### config.mk
export PLATFORM = asap7
export DESIGN_NAME = nibble_compare_sequencer
export DESIGN_NICKNAME = d
export VERILOG_FILES = /design/src/rtl/nibble_compare_sequencer.sv
export SDC_FILE = /design/constraint.sdc
export NUM_CORES = 1
export LEC_CHECK = 0
export BUFFER_PORTS_ARGS = -buffer_cell BUFx2_ASAP7_75t_R
export CAP_MARGIN = 25
export CORE_AREA = 1 1 8.2 8.4
export CORNER = WC
export DETAILED_ROUTE_END_ITERATION = 8
export DIE_AREA = 0 0 9.2 9.4
export GPL_ROUTABILITY_DRIVEN = 0
export PLACE_DENSITY = 0.61
export RECOVER_POWER = 50
export SYNTH_ARGS = -nofsm -noshare
export SYNTH_HDL_FRONTEND = slang
export SYNTH_SLANG_ARGS = --single-unit
### constraint.sdc
# times in ps, capacitances in fF
create_clock -name clk -period 355 [get_ports clk]
set_clock_uncertainty 20 [all_clocks]
set_input_delay 35.5 -clock clk [delete_from_list [all_inputs] [get_ports clk]]
set_output_delay 35.5 -clock clk [all_outputs]
set_load 2 [all_outputs]
### src/rtl/nibble_compare_sequencer.sv
// nibble_compare_sequencer
//   Initiator side of a shared 4-bit comparator. It latches two WIDTH-bit unsigned operands and
//   presents them to the comparator one nibble at a time, MSB nibble first. It then folds the
//   per-nibble eq/lt/gt answers into a registered magnitude result.
//
//   Optional feature macro: EARLY_EXIT_EN
//     defined   - leave the scan on the edge that samples the first unequal nibble
//     undefined - always scan all N nibbles; result locked at the first unequal nibble
//
// Parameters
//   WIDTH    operand width, multiple of 4 and >= 4 (N = WIDTH/4 nibbles)
// Ports
//   clk, rst_n               clock, asynchronous active-low reset
//   start, a, b              compare request and operands (sampled in idle only)
//   busy, done               busy in compare/done states; done is a one-cycle pulse
//   eq, lt, gt               registered result, held until the next accepted start
//   cmp_a, cmp_b             registered nibbles driven to the external comparator
//   cmp_eq, cmp_lt, cmp_gt   same-cycle comparator response
module nibble_compare_sequencer #(
  parameter int unsigned WIDTH = 8
) (
  input  logic             clk,
  input  logic             rst_n,
  input  logic             start,
  input  logic [WIDTH-1:0] a,
  input  logic [WIDTH-1:0] b,
  output logic             busy,
  output logic             done,
  output logic             eq,
  output logic             lt,
  output logic             gt,
  output logic [3:0]       cmp_a,
  output logic [3:0]       cmp_b,
  input  logic             cmp_eq,
  input  logic             cmp_lt,
  input  logic             cmp_gt
);

  localparam int unsigned N    = WIDTH / 4;
  localparam int unsigned IdxW = (N > 1) ? $clog2(N) : 1;

  typedef enum logic [1:0] {StIdle, StCmp, StDone} state_e;

  state_e            r_state, w_state_nxt;
  logic [WIDTH-1:0]  r_a, r_b, w_a_nxt, w_b_nxt;
  logic [IdxW-1:0]   r_idx, w_idx_nxt, w_idx_dec;
  logic              r_decided, w_decided_nxt;
  logic              r_eq, r_lt, r_gt, w_eq_nxt, w_lt_nxt, w_gt_nxt;
  logic [3:0]        r_cmp_a, r_cmp_b, w_cmp_a_nxt, w_cmp_b_nxt;

  // Comparator response decode: gt beats lt, lt beats eq, all-zero reads as eq.
  logic w_nib_gt, w_nib_lt, w_nib_eq, w_unequal, w_new_dec, w_last, w_leave;

  assign w_nib_gt  = cmp_gt;
  assign w_nib_lt  = cmp_lt & ~cmp_gt;
  assign w_nib_eq  = cmp_eq | ~(cmp_lt | cmp_gt);
  assign w_unequal = w_nib_gt | w_nib_lt;
  assign w_last    = (r_idx == '0);
  assign w_idx_dec = r_idx - 1'b1;
  assign w_new_dec = ~r_decided & w_unequal;

`ifdef EARLY_EXIT_EN
  assign w_leave = w_last | w_new_dec;
`else
  assign w_leave = w_last;
`endif

  always_comb begin
    w_state_nxt   = r_state;
    w_a_nxt       = r_a;
    w_b_nxt       = r_b;
    w_idx_nxt     = r_idx;
    w_decided_nxt = r_decided;
    w_eq_nxt      = r_eq;
    w_lt_nxt      = r_lt;
    w_gt_nxt      = r_gt;
    w_cmp_a_nxt   = r_cmp_a;
    w_cmp_b_nxt   = r_cmp_b;
    unique case (r_state)
      StIdle: begin
        if (start) begin
          w_a_nxt       = a;
          w_b_nxt       = b;
          w_idx_nxt     = IdxW'(N - 1);
          w_decided_nxt = 1'b0;
          w_eq_nxt      = 1'b0;
          w_lt_nxt      = 1'b0;
          w_gt_nxt      = 1'b0;
          w_cmp_a_nxt   = a[WIDTH-1 -: 4];
          w_cmp_b_nxt   = b[WIDTH-1 -: 4];
          w_state_nxt   = StCmp;
        end
      end
      StCmp: begin
        if (w_new_dec) begin
          w_lt_nxt      = w_nib_lt;
          w_gt_nxt      = w_nib_gt;
          w_decided_nxt = 1'b1;
        end else if (!r_decided && w_last && w_nib_eq) begin
          w_eq_nxt = 1'b1;
        end
        if (w_leave) begin
          // Comparator inputs hold their last nibble; the next nibble is never presented.
          w_state_nxt = StDone;
        end else begin
          w_idx_nxt   = w_idx_dec;
          w_cmp_a_nxt = r_a[{w_idx_dec, 2'b00} +: 4];
          w_cmp_b_nxt = r_b[{w_idx_dec, 2'b00} +: 4];
        end
      end
      StDone: w_state_nxt = StIdle;
      default: w_state_nxt = StIdle;
    endcase
  end

  always_ff @(posedge clk or negedge rst_n) begin
    if (!rst_n) begin
      r_state   <= StIdle;
      r_a       <= '0;
      r_b       <= '0;
      r_idx     <= IdxW'(N - 1);
      r_decided <= 1'b0;
      r_eq      <= 1'b0;
      r_lt      <= 1'b0;
      r_gt      <= 1'b0;
      r_cmp_a   <= '0;
      r_cmp_b   <= '0;
    end else begin
      r_state   <= w_state_nxt;
      r_a       <= w_a_nxt;
      r_b       <= w_b_nxt;
      r_idx     <= w_idx_nxt;
      r_decided <= w_decided_nxt;
      r_eq      <= w_eq_nxt;
      r_lt      <= w_lt_nxt;
      r_gt      <= w_gt_nxt;
      r_cmp_a   <= w_cmp_a_nxt;
      r_cmp_b   <= w_cmp_b_nxt;
    end
  end

  assign busy  = (r_state != StIdle);
  assign done  = (r_state == StDone);
  assign eq    = r_eq;
  assign lt    = r_lt;
  assign gt    = r_gt;
  assign cmp_a = r_cmp_a;
  assign cmp_b = r_cmp_b;

endmodule

[Word level (Yosys, flattened, before mapping)]
Index checks and enable logic that the tools add are counted.
Word-level totals
  bits in registers: 31
  output and inout bits: 13
  word-level logic and storage cells: 64
Cells by class
  $add $sub $neg: 1
  equal/unequal tests: 8
  shift operators: 2
  muxes and demuxes: 22
  bitwise gates (word level): 9
  reduce and logical (&&, ||, !) cells: 12
Operators with widths (count)
  two-way mux 4 bit: 4
  one-hot mux 4 bit (2 select lines): 2
  indexed part select 8 x 4 -> 4 bit: 2
  inequality test 2 bit (second input constant): 6
  one-hot mux 1 bit (2 select lines): 5
  two-way mux 1 bit: 8
  AND reduction 2 bit: 3
  AND reduction 3 bit: 2
  two-way mux 2 bit: 2
  NOT 1 bit: 4
  one-hot mux 2 bit (2 select lines): 1
  AND reduction 4 bit: 1
  nonzero test 2 bit: 2
  OR 1 bit: 3
  bitwise AND 1 bit: 2
  equality test 2 x 1 -> 1 bit (second input constant): 1
  equality test 2 bit (second input constant): 1
  logical AND 1 bit: 2
  logical NOT 2 bit: 1
  logical NOT 1 bit: 1
  subtractor 1 bit (second input constant): 1

[Depth between registers and ports, before layout]
Gate-level depths: netlist of the first run.
  word-level depth: 7
  mapped depth: 5

[Worst setup path before layout of the first run]
No wires, ideal clock.
  path type: register -> register
  from: register r_state[1]
  to: register r_cmp_b[2], in the netlist cmp_b[2]
  setup time: 34.1 ps
  data arrival time: 286.5 ps
  required time: 300.9 ps
  slack: 14.3 ps
  cell stages (with the launch flop): 5
  buffers on the path: 1
  clock period less this slack: 340.7 ps
  cells stage by stage: DFFASRHQNx1 > NAND3x2 > BUFx3 > AO21x1 > OA21x2
On the way
  word-level cells in the longest chain between the ends: 3
  elaborated cells between the ends (all ways): 7
RTL lines
  from (decl): line 44  | state_e r_state, w_state_nxt;
  from (signal assigned): line 118  | r_state <= StIdle;
  from (signal assigned): line 129  | r_state <= w_state_nxt;
  equality test 2 x 1 -> 1 bit or logical NOT 2 bit (tied branches): line 79  | unique case (r_state)
  inequality test 2 bit (no line) or nonzero test 2 bit (tied branches)
  AND reduction 3 bit (no line)
  to (signal assigned): line 138  | r_cmp_b <= w_cmp_b_nxt;
  to (decl): line 49  | logic [3:0] r_cmp_a, r_cmp_b, w_cmp_a_nxt, w_cmp_b_nxt;
Several ways; a longest one is shown, not always the timed one.
A chain may end at the register's enable or synchronous reset.

[Worst setup path after layout of the first run]
  from: register r_state[1]
  to: output busy
On the way
  word-level cells in the longest chain between the ends: 1
RTL lines
  nonzero test 2 bit: line 142  | assign busy = (r_state != StIdle);
  to (decl): line 27  | output logic busy,
Every way passes these cells.

==> results of run 1 <==
## cell usage after synthesis, types with 2 or more instances
| master | count | area, µm² |
|---|---|---|
| DFFASRHQNx1 | 23 | 8.72 |
| INVx1 | 23 | 1.01 |
| AND3x1 | 3 | 0.262 |
| AO21x1 | 17 | 1.49 |
| OR2x2 | 2 | 0.175 |
| NAND2x1 | 2 | 0.175 |
| OR4x1 | 9 | 0.919 |
| BUFx2 | 4 | 0.292 |
| AND2x2 | 9 | 0.787 |
| BUFx6f | 2 | 0.292 |
| BUFx3 | 4 | 0.350 |
| AND4x1 | 8 | 0.816 |
| OA21x2 | 9 | 0.919 |
## what timing repair did
item	4_1_cts	5_1_grt
hold buffers	17	0
hold endpoints to repair	34	0
pin swaps	2	0
resized for setup	19	6
setup buffers	9	1
setup endpoints to repair	15	23
cloned	1	1
## sequential cells by signal (all words and copies together), names as in the netlist
name,cells
cmp_b,4
r_b,4
eq,1
r_decided,1
cmp_a,4
gt,1
lt,1
r_a,4
r_state,2
r_idx,1
## cells by family (layout without fill, tap and decap cells)
| logic type | Yosys count | in the layout | synth area share |
|---|---|---|---|
| other | 1 | 23 | 0.00253 |
| AO/OA/AOI/OAI | 30 | 30 | 0.168 |
| buffers and inverters | 34 | 96 | 0.115 |
| flip-flops | 23 | 23 | 0.503 |
| AND/OR/NAND/NOR | 36 | 38 | 0.210 |
## path summary, 6_finish.rpt
check,cells after the start,end,startpoint
max in group asynchronous,5,cmp_b[1]$_DFFE_PN0P_,rst_n
setup reg to reg,4,gt$_DFFE_PN0P_,r_state[0]$_DFFE_PN0P_
setup / recovery,4,busy,r_state[1]$_DFFE_PN0P_
hold / removal,5,r_idx$_DFFE_PN1P_,rst_n
min in group clk,4,r_b[0]$_DFFE_PN0P_,b[0]
hold reg to reg,1,eq$_DFFE_PN0P_,eq$_DFFE_PN0P_
## tightest hold or removal path: cells and delay by family
family | cells | cell delay (ps)
buffers and inverters | 5 | 115
## power groups by stage
stage,sequential (mW),combinational [mW],clock (mW)
floorplan,0.118,0.141,0
finish,0.115,0.223,0.0271
global route,0.116,0.234,0.0290
CTS,0.115,0.215,0.0275
detailed placement,0.120,0.174,0
global placement,0.120,0.172,0
## through the flow
| step | hold WS, ps | instance area (µm²) |
|---|---|---|
| 5_1_grt | 2.62 | 25.5 |
| 6_report | 2.86 | 25.5 |
| 3_5_place_dp | 36.2 | 21.9 |
| 4_1_cts | 2.29 | 25.2 |
| 2_1_floorplan | -27.3 | 18.3 |
| 3_3_place_gp | 35.6 | 21.9 |
## cell type report
cell class	instances	area, µm²	area share
multi-input cells	68	7.20	0.282
repair buffers	68	5.67	0.222
well taps	54	1.57	0.0617
tie cells	23	1.01	0.0394
flip-flops and latches	23	8.72	0.342
clock buffers	4	0.292	0.0114
inverters	24	1.06	0.0417
## per-layer routing
metal	part of all wire	up-vias
M1	-	563
M2	0.36	757
M3	0.50	90
M4	0.083	23
M5	0.053	0
M6	0	0
M7	0	-
==> impl_metrics.toml, run 1 <==
[routing]
drtIter0Drc = 20
vias_per_cell = 5.43
wl_per_cell_um = 1.50
wl_m4_um = 33
wl_m2_um = 144
wl_m3_um = 197
wirelength_um = 397
drt.antenna.violating_nets = 0
drc = 0
via_count = 1433
drt_pre_antenna_iters = 2

[sta]
fin_crit_sh = 1.02
clock.fmax_mhz = 2760
finalHoldViolations = 0
grt_setup_unrepaired = "yes"
setup_viol = 15
final_max_slew_viol_count = 0
finalSetupTns_ps = -46.1
tightest_slew_ps = 150
max-slew-margin-rel = 0.530
period_minus_slack_ps = 362
finalWorstSetupSlack_ps = -7.22

[logic_synthesis]
synth_ff_type = "DFFASRHQNx1"
avgSynthCellArea_um2 = 0.140
syn_inst = 124
ys_seq_elements = 23
synth_cell_types = 22
ys_seq_area_frac = 0.503
async_flop_share = 1.00
yosysWarnings = 1
syn_area_um2 = 17.3

[pwr]
total_power_uw = 364
p_comb_frac = 0.611
switching_share = 0.367
intPower_uw = 230
leakagePower_nw = 249
powerDensity_nw_per_um2 = 14300
p_clk_frac = 0.074
switchingPower_uw = 134
max-vdd-ir-drop_uv = 2800
power.share.sequential = 0.314

[clocking]
clk_pin_slew_ps = 60
clk_latency_ps = 72
clockBufferDepth = 2
root_buffer = "BUFx2"
numCtsBuffers = 3
h-tree-depth = 1
clkSinkCount = 23
cts_tree = "built"

[cells_and_area]
diodes = 0
stdcell_count = 264
mostFrequentLayoutCells = "BUFx2 (59), INVx1 (23), DFFASRHQNx1 (23), TIEHIx1 (23), AO21x1 (17)"
final_common_cell = "BUFx2"
nets = 233
syn_to_final_growth_pct = 47.4
final.fill_count = 274
fin_util = 0.491
drive_above_1_share = 0.476

[floorplan]
start_util = 0.333
die_h_um = 9.40
core_um2 = 52.0
rows = 27
num_io_pins = 35
fp.dieW_um = 9.20
dieArea_um2 = 86.5

[critical_path]
crit_chain = "BUFx6f, BUFx6f, NAND2x2, BUFx6f"
critPathArrivalTime_ps = 307
path_buf_inv = 3
rrSetupSlack_ps = -7
critPathKind = "reg -> out"
cp_common_cell = "BUFx6f"
crit_slowest_cell = "DFFASRHQNx1"
end_kind = "primary output"
max_stage_delay_ps = 124
worstSetupStartpointType = "register"
critPathTopFamily = "flip-flops"
worstPathRequired_ps = 300
critPathMaxFanout = 3

[global_routing]
grt-ovfl-total = 0
m2_usage = 0.117
grt_pass1_wl_um = 639
use_m4 = 0.0172
top_usage_layer = "M3"
grt_max_degree = 23
grt_pass1_vias = 1446
grt_use_m3 = 0.123
groute.usage.overall = 0.0587

[placement]
port_buffers = 33
place_inst = 231
dp_worst_setup_slack_ps = 1.10
place_hpwl_um = 264

[outcome]
status = "finished, violations left"
violations = "negative setup slack"

[min_path]
holdCritPathClass = "in -> async"

[run]
maxCapViolations = 0
Note: power is estimated with default switching activity, not from simulation.
==> inputs of run 2 (changes only) <==
Settings changed: SKIP_LAST_GASP set to 1.
==> impl_metrics.toml, run 2 (synthesized netlist as in run 1, its figures left out) <==
[clocking]
clockBufferDepth = 2
h-tree-depth = 1
clk_latency_ps = 72
clkSinkCount = 23
numCtsBuffers = 3
cts_tree = "built"
root_buffer = "BUFx2"
clk_pin_slew_ps = 61

[pwr]
total_power_uw = 364
max-vdd-ir-drop_uv = 2790
leakagePower_nw = 249
powerDensity_nw_per_um2 = 14300

[cells_and_area]
syn_to_final_growth_pct = 47.4
final.fill_count = 274
diodes = 0
mostFrequentLayoutCells = "BUFx2 (59), INVx1 (23), DFFASRHQNx1 (23), TIEHIx1 (23), AO21x1 (17)"
nets = 233
final_common_cell = "BUFx2"
multi_input_area_um2 = 7.20
drive_above_1_share = 0.476
fin_util = 0.491
register_area_um2 = 8.72

[routing]
wl_m2_um = 145
vias_per_cell = 5.39
drt_pre_antenna_iters = 2
drc = 0
wl_m3_um = 194
drt.antenna.violating_nets = 0
wirelength_um = 394
wl_m4_um = 32
via_count = 1424
wl_per_cell_um = 1.49
drtIter0Drc = 29

[sta]
setup_viol = 17
max-slew-margin-rel = 0.531
period_minus_slack_ps = 362
fin_crit_sh = 1.02
whs_ps = 2.94
finalHoldViolations = 0
tightest_slew_ps = 150
finalWorstSetupSlack_ps = -7.43
final_max_slew_viol_count = 0
grt_setup_unrepaired = "yes"
clock.fmax_mhz = 2760

[floorplan]
start_util = 0.333
dieArea_um2 = 86.5
rows = 27
num_io_pins = 35
die_h_um = 9.40
core_um2 = 52.0
fp.dieW_um = 9.20

[outcome]
status = "finished, violations left"
violations = "negative setup slack"

[critical_path]
end_kind = "primary output"
critPathMaxFanout = 3
worstPathRequired_ps = 300
worstSetupStartpointType = "register"
critPathArrivalTime_ps = 307
critPathKind = "reg -> out"

[global_routing]
grt-ovfl-total = 0
grt_max_degree = 23
grt_pass1_vias = 1446
grt_pass1_wl_um = 640
groute.usage.overall = 0.0588

[run]
maxCapViolations = 0

[placement]
port_buffers = 33
place_hpwl_um = 264

[min_path]
holdCritPathClass = "in -> async"
==> run 2: cell counts in the layout (fill, tap and decap cells not counted) <==
Identical to the previous run, type by type.
==> run 2: power by group <==
part	total (mW)	leakage (nW)	internal, mW	switching (mW)
Clock	0.0271	3.77	0.00896	0.0182
Combinational	0.222	192	0.118	0.104
Sequential	0.115	53.6	0.103	0.0113
Total	0.364	249	0.230	0.133
==> run 2: path summary, 6_finish.rpt <==
path / startpoint / to / slack, ps / cells past startpoint
max: r_state[1]$_DFFE_PN0P_ / busy / -7 / 4
min: rst_n / r_idx$_DFFE_PN1P_ / 3 / 5
max reg2reg: r_state[0]$_DFFE_PN0P_ / gt$_DFFE_PN0P_ / -5 / 4
min reg2reg: eq$_DFFE_PN0P_ / eq$_DFFE_PN0P_ / 65 / 1
max in group asynchronous: rst_n / r_a[1]$_DFFE_PN0P_ / 226 / 5
min in group clk: b[0] / r_b[0]$_DFFE_PN0P_ / 12 / 4
==> run 2: layer usage <==
metal  global-route usage  part of all wire  vias up
M1                      -                 -      563
M2                  0.119              0.37      755
M3                  0.122              0.49       83
M4                 0.0168             0.081       23
M5                 0.0284             0.053        0
M6                      0                 0        0
M7                      0                 0        -
==> run 2: stage by stage <==
| stage | instances | worst slack (ps) | area [µm²] | TNS [ps] |
|---|---|---|---|---|
| after floorplan | 146 | 14.3 | 18.3 | 0 |
| after global placement | 231 | 5.33 | 21.9 | 0 |
| after detailed placement | 231 | 1.10 | 21.9 | 0 |
| after CTS | 262 | -6.40 | 25.0 | -50.6 |
| after global routing | 264 | -15.8 | 25.5 | -177 |
| final | 264 | -7.43 | 25.5 | -42.4 |
==> run 2: critical path, cell delays in order, from the launching register on <==
cell and delay, ps:
DFFASRHQNx1 124, BUFx6f 42, BUFx6f 27, NAND2x2 14
BUFx6f 27
==> run 2: repair_timing <==
item / in CTS / in global routing
hold buffers: 17 / 0
pin swaps: 1 / 0
endpoints found under the hold margin: 34 / 0
setup endpoints to repair: 15 / 23
setup buffers: 9 / 1
gates cloned: 1 / 1
gates resized for setup: 17 / 8
==> run 2: final cells by class <==
type	count	share of cell area
inverter	24	0.0417
tie	23	0.0394
timing repair buffer	68	0.222
clock buffer	4	0.0114
tap	54	0.0617
sequential	23	0.342
multi-input combinational	68	0.282
==> inputs of run 3 (changes only) <==
Settings changed: SLEW_MARGIN set to 30.
Clock period 355 ps to 425 ps, I/O delays scaled along.
==> impl_metrics.toml, run 3 (synthesized netlist as in run 1, its figures left out) <==
[placement]
port_buffers = 33
place_hpwl_um = 254
place_area_um2 = 21.7

[floorplan]
rows = 27
die_h_um = 9.40
start_util = 0.333
dieArea_um2 = 86.5
fp.dieW_um = 9.20
core_um2 = 52.0
num_io_pins = 35

[global_routing]
m2_usage = 0.120
grt_pass1_wl_um = 614
grt-ovfl-total = 0
use_m4 = 0.0144
top_usage_layer = "M2"
grt_pass1_vias = 1360
grt_use_m3 = 0.111
grt_max_degree = 23
groute.usage.overall = 0.0554

[cells_and_area]
design_area_um2 = 23.5
diodes = 0
syn_to_final_growth_pct = 35.9
final_common_cell = "BUFx2"
drive_above_1_share = 0.429
mostFrequentLayoutCells = "BUFx2 (60), INVx1 (23), DFFASRHQNx1 (23), TIEHIx1 (23), AO21x1 (17)"
nets = 221
final.fill_count = 297

[routing]
drt.antenna.violating_nets = 0
wirelength_um = 359
drc = 0
drt_pre_antenna_iters = 2
via_count = 1337
wl_per_cell_um = 1.42
drtIter0Drc = 16
vias_per_cell = 5.31

[sta]
finalHoldViolations = 0
fin_crit_sh = 0.893
finalSetupTns_ps = 0
max-slew-margin-rel = 0.539
final_max_slew_viol_count = 0
tightest_slew_ps = 148
setup_viol = 0
period_minus_slack_ps = 380
clock.fmax_mhz = 2630
grt_setup_unrepaired = "no"

[clocking]
clockBufferDepth = 2
cts_resized = 0
numCtsBuffers = 3
clk_pin_slew_ps = 59
cts_tree = "built"
clk_latency_ps = 71
root_buffer = "BUFx2"
h-tree-depth = 1
clkSinkCount = 23

[min_path]
min_to = "r_decided$_DFFE_PN0P_"
holdCritPathClass = "in -> reg"
holdPathStages = 3
hold_start = "cmp_lt"

[critical_path]
critPathKind = "reg -> reg"
critPathArrivalTime_ps = 406
r2r_start = "r_state[0]$_DFFE_PN0P_"
worstPathRequired_ps = 451
reg2regPathDepth = 5
rrSetupSlack_ps = 45
r2r_end = "lt$_DFFE_PN0P_"
worstSetupStartpointType = "register"
critPathMaxFanout = 4
end_kind = "register"

[run]
maxCapViolations = 0

[outcome]
status = "finished clean"

[pwr]
leakagePower_nw = 207
powerDensity_nw_per_um2 = 11500
max-vdd-ir-drop_uv = 2120
run 3: power breakdown:
part	internal, mW	total (mW)	switching, mW
registers	0.0862	0.0952	0.00894
clock network	0.00748	0.0222	0.0147
logic	0.0764	0.153	0.0768
run 3: layer usage:
metal	vias to the layer above	routed length [µm]
M7	-	0
M6	0	0
M5	0	19
M4	22	24
M3	72	177
M2	707	138
M1	536	-
run 3: worst max-delay path by stage:
stage,slack (ps),to,from
2_1_floorplan,84,cmp_b[2]$_DFFE_PN0P_,r_state[1]$_DFFE_PN0P_
3_5_place_dp,38,r_b[3]$_DFFE_PN0P_,r_state[0]$_DFFE_PN0P_
3_3_place_gp,40,r_a[3]$_DFFE_PN0P_,r_state[0]$_DFFE_PN0P_
6_report,45,lt$_DFFE_PN0P_,r_state[0]$_DFFE_PN0P_
4_1_cts,47,done,r_state[0]$_DFFE_PN0P_
5_1_grt,33,r_b[1]$_DFFE_PN0P_,r_state[0]$_DFFE_PN0P_
run 3: area by class of cell:
cell class | instances | area [µm²] | area share
well taps | 54 | 1.57 | 0.0669
clock buffers | 4 | 0.292 | 0.0124
multi-input cells | 66 | 6.56 | 0.279
inverters | 24 | 1.06 | 0.0452
flip-flops and latches | 23 | 8.72 | 0.371
repair buffers | 58 | 4.32 | 0.183
tie cells | 23 | 1.01 | 0.0428
run 3: metrics by stage:
step                instances  worst slack (ps)  hold slack [ps]  utilization  power [mW]
detailed placement        227              37.7             43.8        0.418       0.243
CTS                       252              46.5             7.38        0.453       0.273
floorplan                 146              84.3            -20.3            -       0.217
finish                    252              45.5             9.95        0.453       0.271
global route              252              32.7             6.41        0.453       0.284
global placement          227              39.6             42.5        0.418       0.241
run 3: what timing repair did:
| item | 4_1_cts | 5_1_grt |
|---|---|---|
| hold endpoints to repair | 33 | 0 |
| hold buffers | 17 | 0 |
| setup buffers | 4 | 0 |
| endpoints found under the setup margin | 1 | 0 |
run 3: worst max-delay path, cell delays in order (launching register included):
cell and delay, ps:
DFFASRHQNx1 124, BUFx2 56, BUFx2 42, OR4x1 60, AOI22x1 24, BUFx2 29
